`config.mk`:
```
export PLATFORM = ihp-sg13g2
export DESIGN_NAME = lp805x_port_result_mon
export DESIGN_NICKNAME = d
export VERILOG_FILES = /design/src/rtl/lp805x_port_result_mon.sv
export SDC_FILE = /design/constraint.sdc
export NUM_CORES = 1
export LEC_CHECK = 0
export BUFFER_PORTS_ARGS = -buffer_cell sg13g2_buf_1
export CORE_MARGIN = 18
export CORE_UTILIZATION = 40
export DETAILED_ROUTE_END_ITERATION = 7
export GPL_TIMING_DRIVEN = 0
export PLACE_DENSITY_LB_ADDON = 0.12
export SLEW_MARGIN = 20
export SYNTH_ARGS = -nofsm -noshare
export SYNTH_HDL_FRONTEND = slang
export SYNTH_SLANG_ARGS = --single-unit
```
`constraint.sdc`:
```
create_clock -name wb_clk_i -period 1.8 [get_ports wb_clk_i]
set_input_delay 0.18 -clock wb_clk_i [delete_from_list [all_inputs] [get_ports wb_clk_i]]
set_output_delay 0.18 -clock wb_clk_i [all_outputs]
set_load 0.02 [all_outputs]
```
`src/rtl/lp805x_port_result_mon.sv`:
```
// Self-test result monitor: watches the CPU's port-0 exit code, qualifies a stable
// value, runs a watchdog, and latches a sticky pass/fail/timeout verdict with the code.
module lp805x_port_result_mon #(
   parameter logic [7:0]           IDLE_CODE     = 8'hFF,
   parameter logic [7:0]           PASS_CODE     = 8'h7F,
   parameter int                   STABLE_CYCLES = 4,
   parameter int                   TIMEOUT_W     = 24,
   parameter logic [TIMEOUT_W-1:0] TIMEOUT       = TIMEOUT_W'(1000000)
) (
   input  logic       wb_clk_i,
   input  logic       wb_rst_i,
   input  logic [7:0] p0_i,
   input  logic       clr_i,
   output logic       busy_o,
   output logic       done_o,
   output logic       pass_o,
   output logic       fail_o,
   output logic       timeout_o,
   output logic [7:0] code_o
);

   typedef enum logic [1:0] {
      ST_RUN,
      ST_QUAL,
      ST_DONE
   } state_e;

   localparam logic [7:0]           STAB_LAST = 8'(STABLE_CYCLES - 1);
   localparam logic [TIMEOUT_W-1:0] WD_ONE    = TIMEOUT_W'(1);
   localparam logic [TIMEOUT_W-1:0] WD_LAST   = TIMEOUT - WD_ONE;
   localparam logic [TIMEOUT_W-1:0] WD_MAX    = '1;

   state_e               state_q, state_d;
   logic [7:0]           p0_q;
   logic [7:0]           cand_q, cand_d;
   logic [7:0]           stab_q, stab_d;
   logic [TIMEOUT_W-1:0] wd_q, wd_d;
   logic                 pass_q, pass_d;
   logic                 fail_q, fail_d;
   logic                 timeout_q, timeout_d;
   logic [7:0]           code_q, code_d;

   logic [TIMEOUT_W-1:0] wdInc;
   logic                 wdExpired;
   logic                 codeStable;

   always_ff @(posedge wb_clk_i or posedge wb_rst_i) begin
      if (wb_rst_i) begin
         state_q   <= ST_RUN;
         p0_q      <= IDLE_CODE;
         cand_q    <= 8'h00;
         stab_q    <= 8'h00;
         wd_q      <= '0;
         pass_q    <= 1'b0;
         fail_q    <= 1'b0;
         timeout_q <= 1'b0;
         code_q    <= 8'h00;
      end else begin
         state_q   <= state_d;
         p0_q      <= p0_i;
         cand_q    <= cand_d;
         stab_q    <= stab_d;
         wd_q      <= wd_d;
         pass_q    <= pass_d;
         fail_q    <= fail_d;
         timeout_q <= timeout_d;
         code_q    <= code_d;
      end
   end

   assign wdInc      = (wd_q == WD_MAX) ? wd_q : wd_q + WD_ONE;
   assign wdExpired  = (wd_q == WD_LAST);
   assign codeStable = (p0_q == cand_q) && (stab_q == STAB_LAST);

   // A completing qualification beats a watchdog expiry on the same edge; clear beats both.
   always_comb begin
      state_d   = state_q;
      cand_d    = cand_q;
      stab_d    = stab_q;
      wd_d      = wd_q;
      pass_d    = pass_q;
      fail_d    = fail_q;
      timeout_d = timeout_q;
      code_d    = code_q;
      if (clr_i) begin
         state_d   = ST_RUN;
         cand_d    = 8'h00;
         stab_d    = 8'h00;
         wd_d      = '0;
         pass_d    = 1'b0;
         fail_d    = 1'b0;
         timeout_d = 1'b0;
         code_d    = 8'h00;
      end else begin
         case (state_q)
            ST_RUN: begin
               wd_d = wdInc;
               if (wdExpired) begin
                  state_d   = ST_DONE;
                  timeout_d = 1'b1;
                  code_d    = 8'h00;
               end else if (p0_q != IDLE_CODE) begin
                  state_d = ST_QUAL;
                  cand_d  = p0_q;
                  stab_d  = 8'h01;
               end
            end
            ST_QUAL: begin
               wd_d = wdInc;
               if (codeStable) begin
                  state_d = ST_DONE;
                  code_d  = cand_q;
                  pass_d  = (cand_q == PASS_CODE);
                  fail_d  = (cand_q != PASS_CODE);
               end else if (wdExpired) begin
                  state_d   = ST_DONE;
                  timeout_d = 1'b1;
                  code_d    = 8'h00;
               end else if (p0_q == cand_q) begin
                  stab_d = stab_q + 8'h01;
               end else if (p0_q == IDLE_CODE) begin
                  state_d = ST_RUN;
                  stab_d  = 8'h00;
               end else begin
                  cand_d = p0_q;
                  stab_d = 8'h01;
               end
            end
            default: begin
            end
         endcase
      end
   end

   assign busy_o    = (state_q != ST_DONE);
   assign done_o    = (state_q == ST_DONE);
   assign pass_o    = pass_q;
   assign fail_o    = fail_q;
   assign timeout_o = timeout_q;
   assign code_o    = code_q;

endmodule

```
==> results of run 1 <==
## through the flow
step / worst slack [ns] / total power [mW]
6_report: 0.1743 / 3.107
5_1_grt: -0.001124 / 3.218
4_1_cts: 0.08023 / 3.131
3_5_place_dp: 0.01098 / 2.051
3_3_place_gp: -0.1459 / 2.046
2_1_floorplan: 0.3417 / 2.013
## per-layer routing
layer / global-route usage / up-vias / routed length [um]
Metal5: 0 / - / 0
Metal4: 0 / 0 / 223
Metal3: 0.1043 / 37 / 4774
Metal2: 0.1489 / 1171 / 5083
Metal1: - / 1375 / -
## flip-flops by register name (all words and copies together) (netlist names)
name	cells
wd_q	24
cand_q	8
code_o	8
p0_q	8
stab_q	8
state_q	2
fail_o	1
pass_o	1
timeout_o	1
## worst max-delay path by stage
| stage | start | end | slack, ns | cells after the start |
|---|---|---|---|---|
| floorplan | wb_rst_i | cand_q[0]$_DFFE_PP0P_ | 0.34 | 1 |
| global placement | wb_rst_i | stab_q[6]$_DFFE_PP0P_ | -0.15 | 2 |
| detailed placement | cand_q[7]$_DFFE_PP0P_ | code_o[4]$_DFFE_PP0P_ | 0.01 | 10 |
| CTS | wd_q[18]$_DFFE_PP0P_ | wd_q[8]$_DFFE_PP0P_ | 0.08 | 8 |
| global route | cand_q[7]$_DFFE_PP0P_ | code_o[4]$_DFFE_PP0P_ | -0.001 | 10 |
| finish | cand_q[7]$_DFFE_PP0P_ | code_o[4]$_DFFE_PP0P_ | 0.17 | 10 |
## layout make-up
cell class	count	share of cell area
clock buffers	17	0.05916
flip-flops and latches	61	0.4511
multi-input cells	248	0.3807
clock inverters	3	0.002465
plain buffers	12	0.01452
repair buffers	56	0.07368
inverters	22	0.01835
## Yosys cell counts
library cell	n
dfrbpq_1	61
nor2_1	45
nand2_1	31
inv_1	22
o21ai_1	22
xor2_1	19
nand4_1	16
nand3_1	15
nor3_1	13
a21o_1	11
and2_1	9
xnor2_1	9
nor4_1	8
buf_1	7
a21oi_1	6
and4_1	6
buf_2	5
nor2b_1	5
or2_1	5
or4_1	5
nand2b_1	4
a21oi_2	3
mux2_1	3
nand3b_1	2
nor2_2	2
nor4_2	2
or3_1	2
a221oi_1	1
a22oi_1	1
and3_1	1
nor3_2	1
or3_2	1
## power breakdown
group | switching [mW] | internal [mW]
logic | 0.0674 | 0.0573
registers | 0.0318 | 1.89
clock network | 0.389 | 0.673
## cell families after synthesis
family,synth area share
flip-flops,0.5222
AND/OR/NAND/NOR,0.2787
XOR/XNOR,0.07102
AO/OA/AOI/OAI,0.08084
buffers and inverters,0.03773
multiplexers,0.009512
## critical path, cell delays in order (launching register included)
cell,delay [ns]
dfrbpq_1,0.23
xor2_1,0.13
nand4_1,0.17
or4_1,0.21
buf_2,0.08
buf_1,0.14
nor2_2,0.10
buf_2,0.11
buf_1,0.15
nand2_1,0.09
o21ai_1,0.06
## what timing repair did
item	CTS	global route
hold buffers	8	0
hold endpoints to repair	8	0
resized for setup	0	2
endpoints found under the setup margin	1	19
setup buffers	1	5
pin swaps	1	2
==> flow_metrics.env, run 1 <==
export IMPL_final_core_util=0.4749
export IMPL_syn_area_per_cell_um2=16.68
export IMPL_cp_required_ns=1.99
export IMPL_fin_crit_sh=0.9032
export IMPL_numPlacedInstances=385
export IMPL_synthTopCellsByArea="dfrbpq_1 (52%), nor2_1 (5.7%), xor2_1 (4.8%)"
export IMPL_placed_cell_area_mm2=0.006027
export IMPL_setup_viol=0
export IMPL_fin_hold_ws_ns=0.2015
export IMPL_drv_cap=0
export IMPL_timing_rr_end="code_o[4]$_DFFE_PP0P_"
export IMPL_ys_ff_latch=61
export IMPL_chipHeight_um=155.6
export IMPL_grt_max_degree=17
export IMPL_clk_transition_reported_paths_ns=0.03
export IMPL_hold_viol=0
export IMPL_final_cell_mix="dfrbpq_1 (61), buf_1 (53), nor2_1 (45)"
export IMPL_drt_wl_total_mm=10.08
export IMPL_grt_use_total=0.06207
export IMPL_clockBufferDepth=2
export IMPL_worst_slew_pin_slew_ns=0.5046
export IMPL_fin_nets=429
export IMPL_critPathKind="flop to flop"
export IMPL_min_period_ns=1.626
export IMPL_hpwl_mm=7.376
export IMPL_power_per_cell_area_mw_per_mm2=469.1
export IMPL_viasPerCell=6.165
export IMPL_drc=0
export IMPL_grt_pass1_wl_mm=16.78
export IMPL_synth_area_mm2=0.005723
export IMPL_ant_nets=0
export IMPL_grt_pass1_vias=2698
export IMPL_synth_cell_types=32
export IMPL_die_x_um=155.6
export IMPL_port_buffers=22
export IMPL_multiInputGateArea_mm2=0.002522
export IMPL_area_growth_pct=15.76
export IMPL_seq_area_mm2=0.002988
export IMPL_drive_gt1_frac=0.08353
export IMPL_synth_top_area_frac=0.5222
export IMPL_dr_pass1_iters=4
export IMPL_cts_root_buf="buf_4"
export IMPL_rrSetupSlack_ns=0.17
export IMPL_cts_buffers=17
export IMPL_grt_ovfl_total=0
export IMPL_hold_path_class="input pin to async pin"
export IMPL_worstReg2RegStart="cand_q[7]$_DFFE_PP0P_"
export IMPL_start_kind="flop"
export IMPL_n_antenna_cell=0
export IMPL_insertion_delay_ns=0.33
export IMPL_nWellTaps=0
export IMPL_max_slew_margin_rel=0.7988
export IMPL_arrival_ns=1.81
export IMPL_fillers=841
export IMPL_ios=24
export IMPL_synth_cells=343
export IMPL_drt_iter0_drc=134
export IMPL_clock_sinks=61
export IMPL_violations="max-fanout violations"
export IMPL_synth_largest_area_cell="dfrbpq_1"
export IMPL_die_area_mm2=0.02421
export IMPL_vdd_drop_max_uv=5340
export IMPL_leakagePower_nw=485.5
export IMPL_core_area_mm2=0.01395
export IMPL_row_count=31
export IMPL_yosysSeqAreaShare=0.5222
export IMPL_endpoint_kind="flop"
export IMPL_fin_tns_setup_ns=0
export IMPL_place_congestion=0.4830
export IMPL_final_max_slew_viol_count=0
export IMPL_fmax_mhz=615.1
export IMPL_status="complete, but fails checks"
export IMPL_yosys_warnings=1
export IMPL_cts_tree="built"
export IMPL_start_util=0.4102
export IMPL_num_vias=2583
export IMPL_synthesis_nets=354
export IMPL_layout_cells_non_filler=419
export IMPL_h_tree_depth=4
export IMPL_fin_area_mm2=0.006624
export IMPL_clock_skew_ns=0.008537
export IMPL_wl_per_cell_um=24.06
export IMPL_antenna_found_initial=0
export IMPL_reg2reg_depth=10
export IMPL_mostFrequentLayoutCell="dfrbpq_1"
export IMPL_crit_path_max_fanout=8
export IMPL_drv_fanout=1
Power figures use the tool's default switching activity.
==> inputs of run 2 (changes only) <==
--- a/config.mk
+++ b/config.mk
@@ -8,8 +8,8 @@
 export BUFFER_PORTS_ARGS = -buffer_cell sg13g2_buf_1
 export CORE_MARGIN = 18
 export CORE_UTILIZATION = 40
+export CTS_BUF_LIST = sg13g2_buf_2
 export DETAILED_ROUTE_END_ITERATION = 7
-export GPL_TIMING_DRIVEN = 0
 export PLACE_DENSITY_LB_ADDON = 0.12
 export SLEW_MARGIN = 20
 export SYNTH_ARGS = -nofsm -noshare
==> run 2 against run 1 <==
The flow still finishes with violations (max-fanout violations); fmax rose by 1.6%; clock-buffer cell count did not move; worst hold slack got worse by 0.11 ns; setup slack improved by 0.025 ns; first-iteration DRC count rose by 6.7%; clock power fell by 52%; combinational power fell by 5%; via count fell by 2.0%; critical path depth fell by 2; clock skew rose by 0.0016 ns; critical endpoint is now stab_q[3]$_DFFE_PP0P_; highest routed layer unchanged.
==> flow_metrics.env, run 2 (synthesis gave the netlist of run 1 again) <==
export IMPL_cp_startpoint="wd_q[0]$_DFFE_PP0P_"
export IMPL_fin_nets=419
export IMPL_clock_skew_ns=0.01016
export IMPL_num_vias=2532
export IMPL_multiInputGateArea_mm2=0.002518
export IMPL_holdBufCountCts=8
export IMPL_ios=24
export IMPL_row_count=31
export IMPL_vdd_drop_max_uv=7016
export IMPL_seq_area_mm2=0.002988
export IMPL_mostFrequentLayoutCell="dfrbpq_1"
export IMPL_grt_ovfl_total=0
export IMPL_largest_register="wd_q"
export IMPL_cts_root_buf="buf_2"
export IMPL_reg2reg_depth=8
export IMPL_final_core_util=0.4510
export IMPL_critPathCapture="stab_q[3]$_DFFE_PP0P_"
export IMPL_drc=0
export IMPL_clock_sinks=61
export IMPL_fillers=846
export IMPL_final_cell_mix="dfrbpq_1 (61), buf_1 (50), nor2_1 (45)"
export IMPL_final_max_slew_viol_count=0
export IMPL_ant_nets=0
export IMPL_fin_tns_setup_ns=0
export IMPL_nWellTaps=0
export IMPL_cts_buffers=17
export IMPL_core_area_mm2=0.01395
export IMPL_fin_hold_ws_ns=0.08791
export IMPL_critical_path_slowest_cell="nand3_1"
export IMPL_arrival_ns=1.82
export IMPL_largest_register_ffs=24
export IMPL_critPathTopFamily="simple AND/OR/NAND/NOR gates"
export IMPL_drt_wl_total_mm=9.978
export IMPL_clockBufferDepth=2
export IMPL_fmax_mhz=624.7
export IMPL_cts_setup_buffers=0
export IMPL_place_congestion=0.4842
export IMPL_power_per_cell_area_mw_per_mm2=403.0
export IMPL_endpoint_kind="flop"
export IMPL_crit_path_max_fanout=8
export IMPL_worstReg2RegStart="wd_q[0]$_DFFE_PP0P_"
export IMPL_rsz0062_at_grt="false"
export IMPL_drv_cap=0
export IMPL_port_buffers=23
export IMPL_drv_fanout=1
export IMPL_critPathMaxStageDelay_ns=0.24
export IMPL_path_depth=8
export IMPL_h_tree_depth=4
export IMPL_hpwl_mm=7.291
export IMPL_worst_slew_pin_slew_ns=0.4759
export IMPL_grt_pass1_wl_mm=16.69
export IMPL_area_growth_pct=9.924
export IMPL_wl_per_cell_um=24.40
export IMPL_leakagePower_nw=499.6
export IMPL_cts_tree="built"
export IMPL_max_slew_margin_rel=0.8102
export IMPL_placed_cell_area_mm2=0.005989
export IMPL_viasPerCell=6.191
export IMPL_grt_max_degree=17
export IMPL_die_area_mm2=0.02421
export IMPL_die_x_um=155.6
export IMPL_hold_path_class="input pin to flop"
export IMPL_drive_gt1_frac=0.06357
export IMPL_cp_num_buf_inv=2
export IMPL_fin_area_mm2=0.006291
export IMPL_cts_resized=0
export IMPL_hold_viol=0
export IMPL_chipHeight_um=155.6
export IMPL_fin_crit_sh=0.8893
export IMPL_drt_iter0_drc=143
export IMPL_start_util=0.4102
export IMPL_min_period_ns=1.601
export IMPL_clk_transition_reported_paths_ns=0.06
export IMPL_violations="max-fanout violations"
export IMPL_antenna_found_initial=0
export IMPL_grt_use_total=0.06120
export IMPL_cp_required_ns=2.02
export IMPL_insertion_delay_ns=0.33
export IMPL_start_kind="flop"
export IMPL_critPathKind="flop to flop"
export IMPL_rrSetupSlack_ns=0.20
export IMPL_path_cells="nand3_1, nor2_2, nand4_1, buf_1, a21oi_2, buf_1, or4_1, nand3_1"
export IMPL_dr_pass1_iters=4
export IMPL_setup_viol=0
export IMPL_grt_pass1_vias=2710
export IMPL_n_antenna_cell=0
export IMPL_timing_rr_end="stab_q[3]$_DFFE_PP0P_"
export IMPL_status="complete, but fails checks"
run 2: worst min path at each step:
stage	slack, ns	endpoint	startpoint	cells past startpoint
5_1_grt	0.04	timeout_o$_DFFE_PP0P_	clr_i	2
3_3_place_gp	0.28	timeout_o$_DFFE_PP0P_	timeout_o$_DFFE_PP0P_	2
6_report	0.09	timeout_o$_DFFE_PP0P_	clr_i	2
2_1_floorplan	0.23	p0_q[0]$_DFF_PP1_	p0_i[0]	1
4_1_cts	0.08	timeout_o$_DFFE_PP0P_	clr_i	2
3_5_place_dp	0.28	timeout_o$_DFFE_PP0P_	timeout_o$_DFFE_PP0P_	2
run 2: stage by stage:
stage	std cells	power [mW]	setup WS [ns]
after floorplan	343	2.013	0.3417
after global placement	381	2.047	0.2697
after detailed placement	381	2.049	0.2242
after CTS	409	2.551	0.2277
after global routing	409	2.629	0.07500
final	409	2.535	0.1993
run 2: layout make-up:
| cell class | instances | area share |
|---|---|---|
| clock inverters | 3 | 0.002596 |
| clock buffers | 17 | 0.02452 |
| inverters | 22 | 0.01904 |
| repair buffers | 58 | 0.07845 |
| multi-input cells | 248 | 0.4003 |
| flip-flops and latches | 61 | 0.4751 |
run 2: power by group:
group / internal (mW) / total [mW] / switching (mW)
clock network: 0.188 / 0.506 / 0.317
logic: 0.0555 / 0.119 / 0.0638
registers: 1.88 / 1.91 / 0.0334
total: 2.12 / 2.54 / 0.415
run 2: per-layer routing:
metal | up-vias | track usage | wire (um)
Metal2 | 1148 | 0.1475 | 5096
Metal4 | 0 | 0 | 118
Metal5 | - | 0 | 0
Metal3 | 32 | 0.1023 | 4764
Metal1 | 1352 | - | -
==> inputs of run 3 (changes only) <==
--- a/config.mk
+++ b/config.mk
@@ -6,6 +6,7 @@
 export NUM_CORES = 1
 export LEC_CHECK = 0
 export BUFFER_PORTS_ARGS = -buffer_cell sg13g2_buf_1
+export CORE_ASPECT_RATIO = 0.9
 export CORE_MARGIN = 18
 export CORE_UTILIZATION = 40
 export CTS_BUF_LIST = sg13g2_buf_2
==> constraint.sdc (replaced) <==
create_clock -name wb_clk_i -period 1.6 [get_ports wb_clk_i]
set_input_delay 0.16 -clock wb_clk_i [delete_from_list [all_inputs] [get_ports wb_clk_i]]
set_output_delay 0.16 -clock wb_clk_i [all_outputs]
set_load 0.02 [all_outputs]
==> run 3 against run 2 <==
Wire length decreased by 2.1%; largest cell class unchanged; the run still ends with max-fanout violations unresolved; highest routed layer unchanged; setup slack got worse by 0.026 ns; via count about the same.
==> flow_metrics.env, run 3 (synthesis gave the netlist of run 1 again) <==
export IMPL_status="complete, but fails checks"
export IMPL_violations="max-fanout violations"
export IMPL_fin_crit_sh=0.8919
export IMPL_place_congestion=0.4614
export IMPL_clock_skew_ns=0.01479
export IMPL_cp_num_buf_inv=0
export IMPL_final_core_util=0.4622
export IMPL_fmax_mhz=700.7
export IMPL_grt_pass1_wl_mm=16.34
export IMPL_grt_pass1_vias=2695
export IMPL_cts_root_buf="buf_2"
export IMPL_start_util=0.4151
export IMPL_mostFrequentLayoutCell="dfrbpq_1"
export IMPL_hold_viol=0
export IMPL_largest_register="wd_q"
export IMPL_max_slew_margin_rel=0.8198
export IMPL_worst_path_most_repeated_cell="nand4_1"
export IMPL_path_cells="xor2_1, nand4_1, nor3_2, nand4_1, or2_1, o21ai_1"
export IMPL_critPathKind="flop to flop"
export IMPL_power_per_cell_area_mw_per_mm2=449.5
export IMPL_fin_tns_setup_ns=0
export IMPL_drc=0
export IMPL_row_count=29
export IMPL_drt_iter0_drc=112
export IMPL_n_antenna_cell=0
export IMPL_wl_per_cell_um=23.37
export IMPL_hpwl_mm=7.407
export IMPL_antenna_found_initial=0
export IMPL_vdd_drop_max_uv=13350
export IMPL_clock_sinks=61
export IMPL_final_max_slew_viol_count=0
export IMPL_critPathMaxStageDelay_ns=0.27
export IMPL_clk_transition_reported_paths_ns=0.06
export IMPL_num_vias=2531
export IMPL_cp_startpoint="cand_q[3]$_DFFE_PP0P_"
export IMPL_min_period_ns=1.427
export IMPL_ant_nets=0
export IMPL_worstReg2RegStart="cand_q[3]$_DFFE_PP0P_"
export IMPL_core_area_mm2=0.01379
export IMPL_hold_path_class="input pin to flop"
export IMPL_fin_nets=428
export IMPL_grt_max_degree=17
export IMPL_h_tree_depth=4
export IMPL_cts_buffers=17
export IMPL_drt_wl_total_mm=9.770
export IMPL_endpoint_kind="flop"
export IMPL_critical_path_slowest_cell="nand4_1"
export IMPL_die_x_um=162.1
export IMPL_worst_slew_pin_slew_ns=0.4518
export IMPL_final_cell_mix="dfrbpq_1 (61), buf_1 (56), nor2_1 (45)"
export IMPL_viasPerCell=6.055
export IMPL_clockBufferDepth=2
export IMPL_port_buffers=23
export IMPL_leakagePower_nw=485.6
export IMPL_drive_gt1_frac=0.06938
export IMPL_drv_cap=0
export IMPL_ios=24
export IMPL_dr_pass1_iters=4
export IMPL_cts_tree="built"
export IMPL_rsz0062_at_grt="false"
export IMPL_largest_register_ffs=24
export IMPL_insertion_delay_ns=0.32
export IMPL_start_kind="flop"
export IMPL_grt_use_total=0.05996
export IMPL_arrival_ns=1.61
export IMPL_setup_viol=0
export IMPL_chipHeight_um=149.5
export IMPL_cts_resized=0
export IMPL_grt_ovfl_total=0
export IMPL_critPathTopFamily="simple AND/OR/NAND/NOR gates"
export IMPL_crit_path_max_fanout=4
export IMPL_fin_area_mm2=0.006372
export IMPL_placed_cell_area_mm2=0.006056
export IMPL_area_growth_pct=11.35
export IMPL_nWellTaps=0
export IMPL_cp_required_ns=1.78
export IMPL_min_from="clr_i"
export IMPL_drv_fanout=1
export IMPL_die_area_mm2=0.02423
==> run 3: cell types whose count changed in the layout (fill, tap and decap cells not counted), sizes merged <==
cell  delta
buf      +9
==> run 3: path summary, 6_finish.rpt <==
path	slack [ns]	end	depth (start not counted)
max in group asynchronous	0.99	timeout_o$_DFFE_PP0P_	4
min in group asynchronous	0.18	cand_q[2]$_DFFE_PP0P_	2
min reg2reg	0.30	timeout_o$_DFFE_PP0P_	2
min	0.14	wd_q[11]$_DFFE_PP0P_	3
max reg2reg	0.17	stab_q[4]$_DFFE_PP0P_	6
max	0.17	stab_q[4]$_DFFE_PP0P_	6
==> run 3: layout make-up <==
type                       instances  area, um2
multi-input combinational        248       2518
clock inverter                     3      16.33
fill                             828       7414
sequential                        61       2988
timing repair buffer              67      575.2
inverter                          22      119.8
clock buffer                      17      154.2
==> run 3: where the power goes <==
group	internal, mW	total [mW]	switching (mW)
logic	0.0660	0.146	0.0802
registers	2.11	2.15	0.0366
clock network	0.211	0.570	0.358
total	2.39	2.86	0.475
==> run 3: worst register-to-register path: stages, from the launching register on <==
cell and delay [ns]:
dfrbpq_1 0.20, xor2_1 0.13, nand4_1 0.24, nor3_2 0.21, nand4_1 0.27, or2_1 0.16
o21ai_1 0.07
==> run 3: what timing repair did <==
action,CTS,global route
endpoints found under the setup margin,0,14
endpoints found under the hold margin,8,0
hold buffers,8,0
setup buffers,0,1
==> run 3: routing by layer <==
| metal | routed length [um] | GRT usage | up-vias |
|---|---|---|---|
| Metal5 | 0 | 0 | - |
| Metal4 | 160 | 0 | 0 |
| Metal3 | 4399 | 0.09778 | 31 |
| Metal2 | 5210 | 0.1481 | 1128 |
| Metal1 | - | - | 1372 |
==> run 3: through the flow <==
stage          instances  total power [mW]  worst slack [ns]  hold slack (ns)
6_report             418             2.864            0.1730           0.1365
2_1_floorplan        343             2.265            0.1617           0.2108
3_3_place_gp         389             2.311            0.1222           0.2669
5_1_grt              418             2.966           0.02505           0.1341
3_5_place_dp         389             2.315            0.1019           0.2668
4_1_cts              417             2.888           0.08057           0.1240
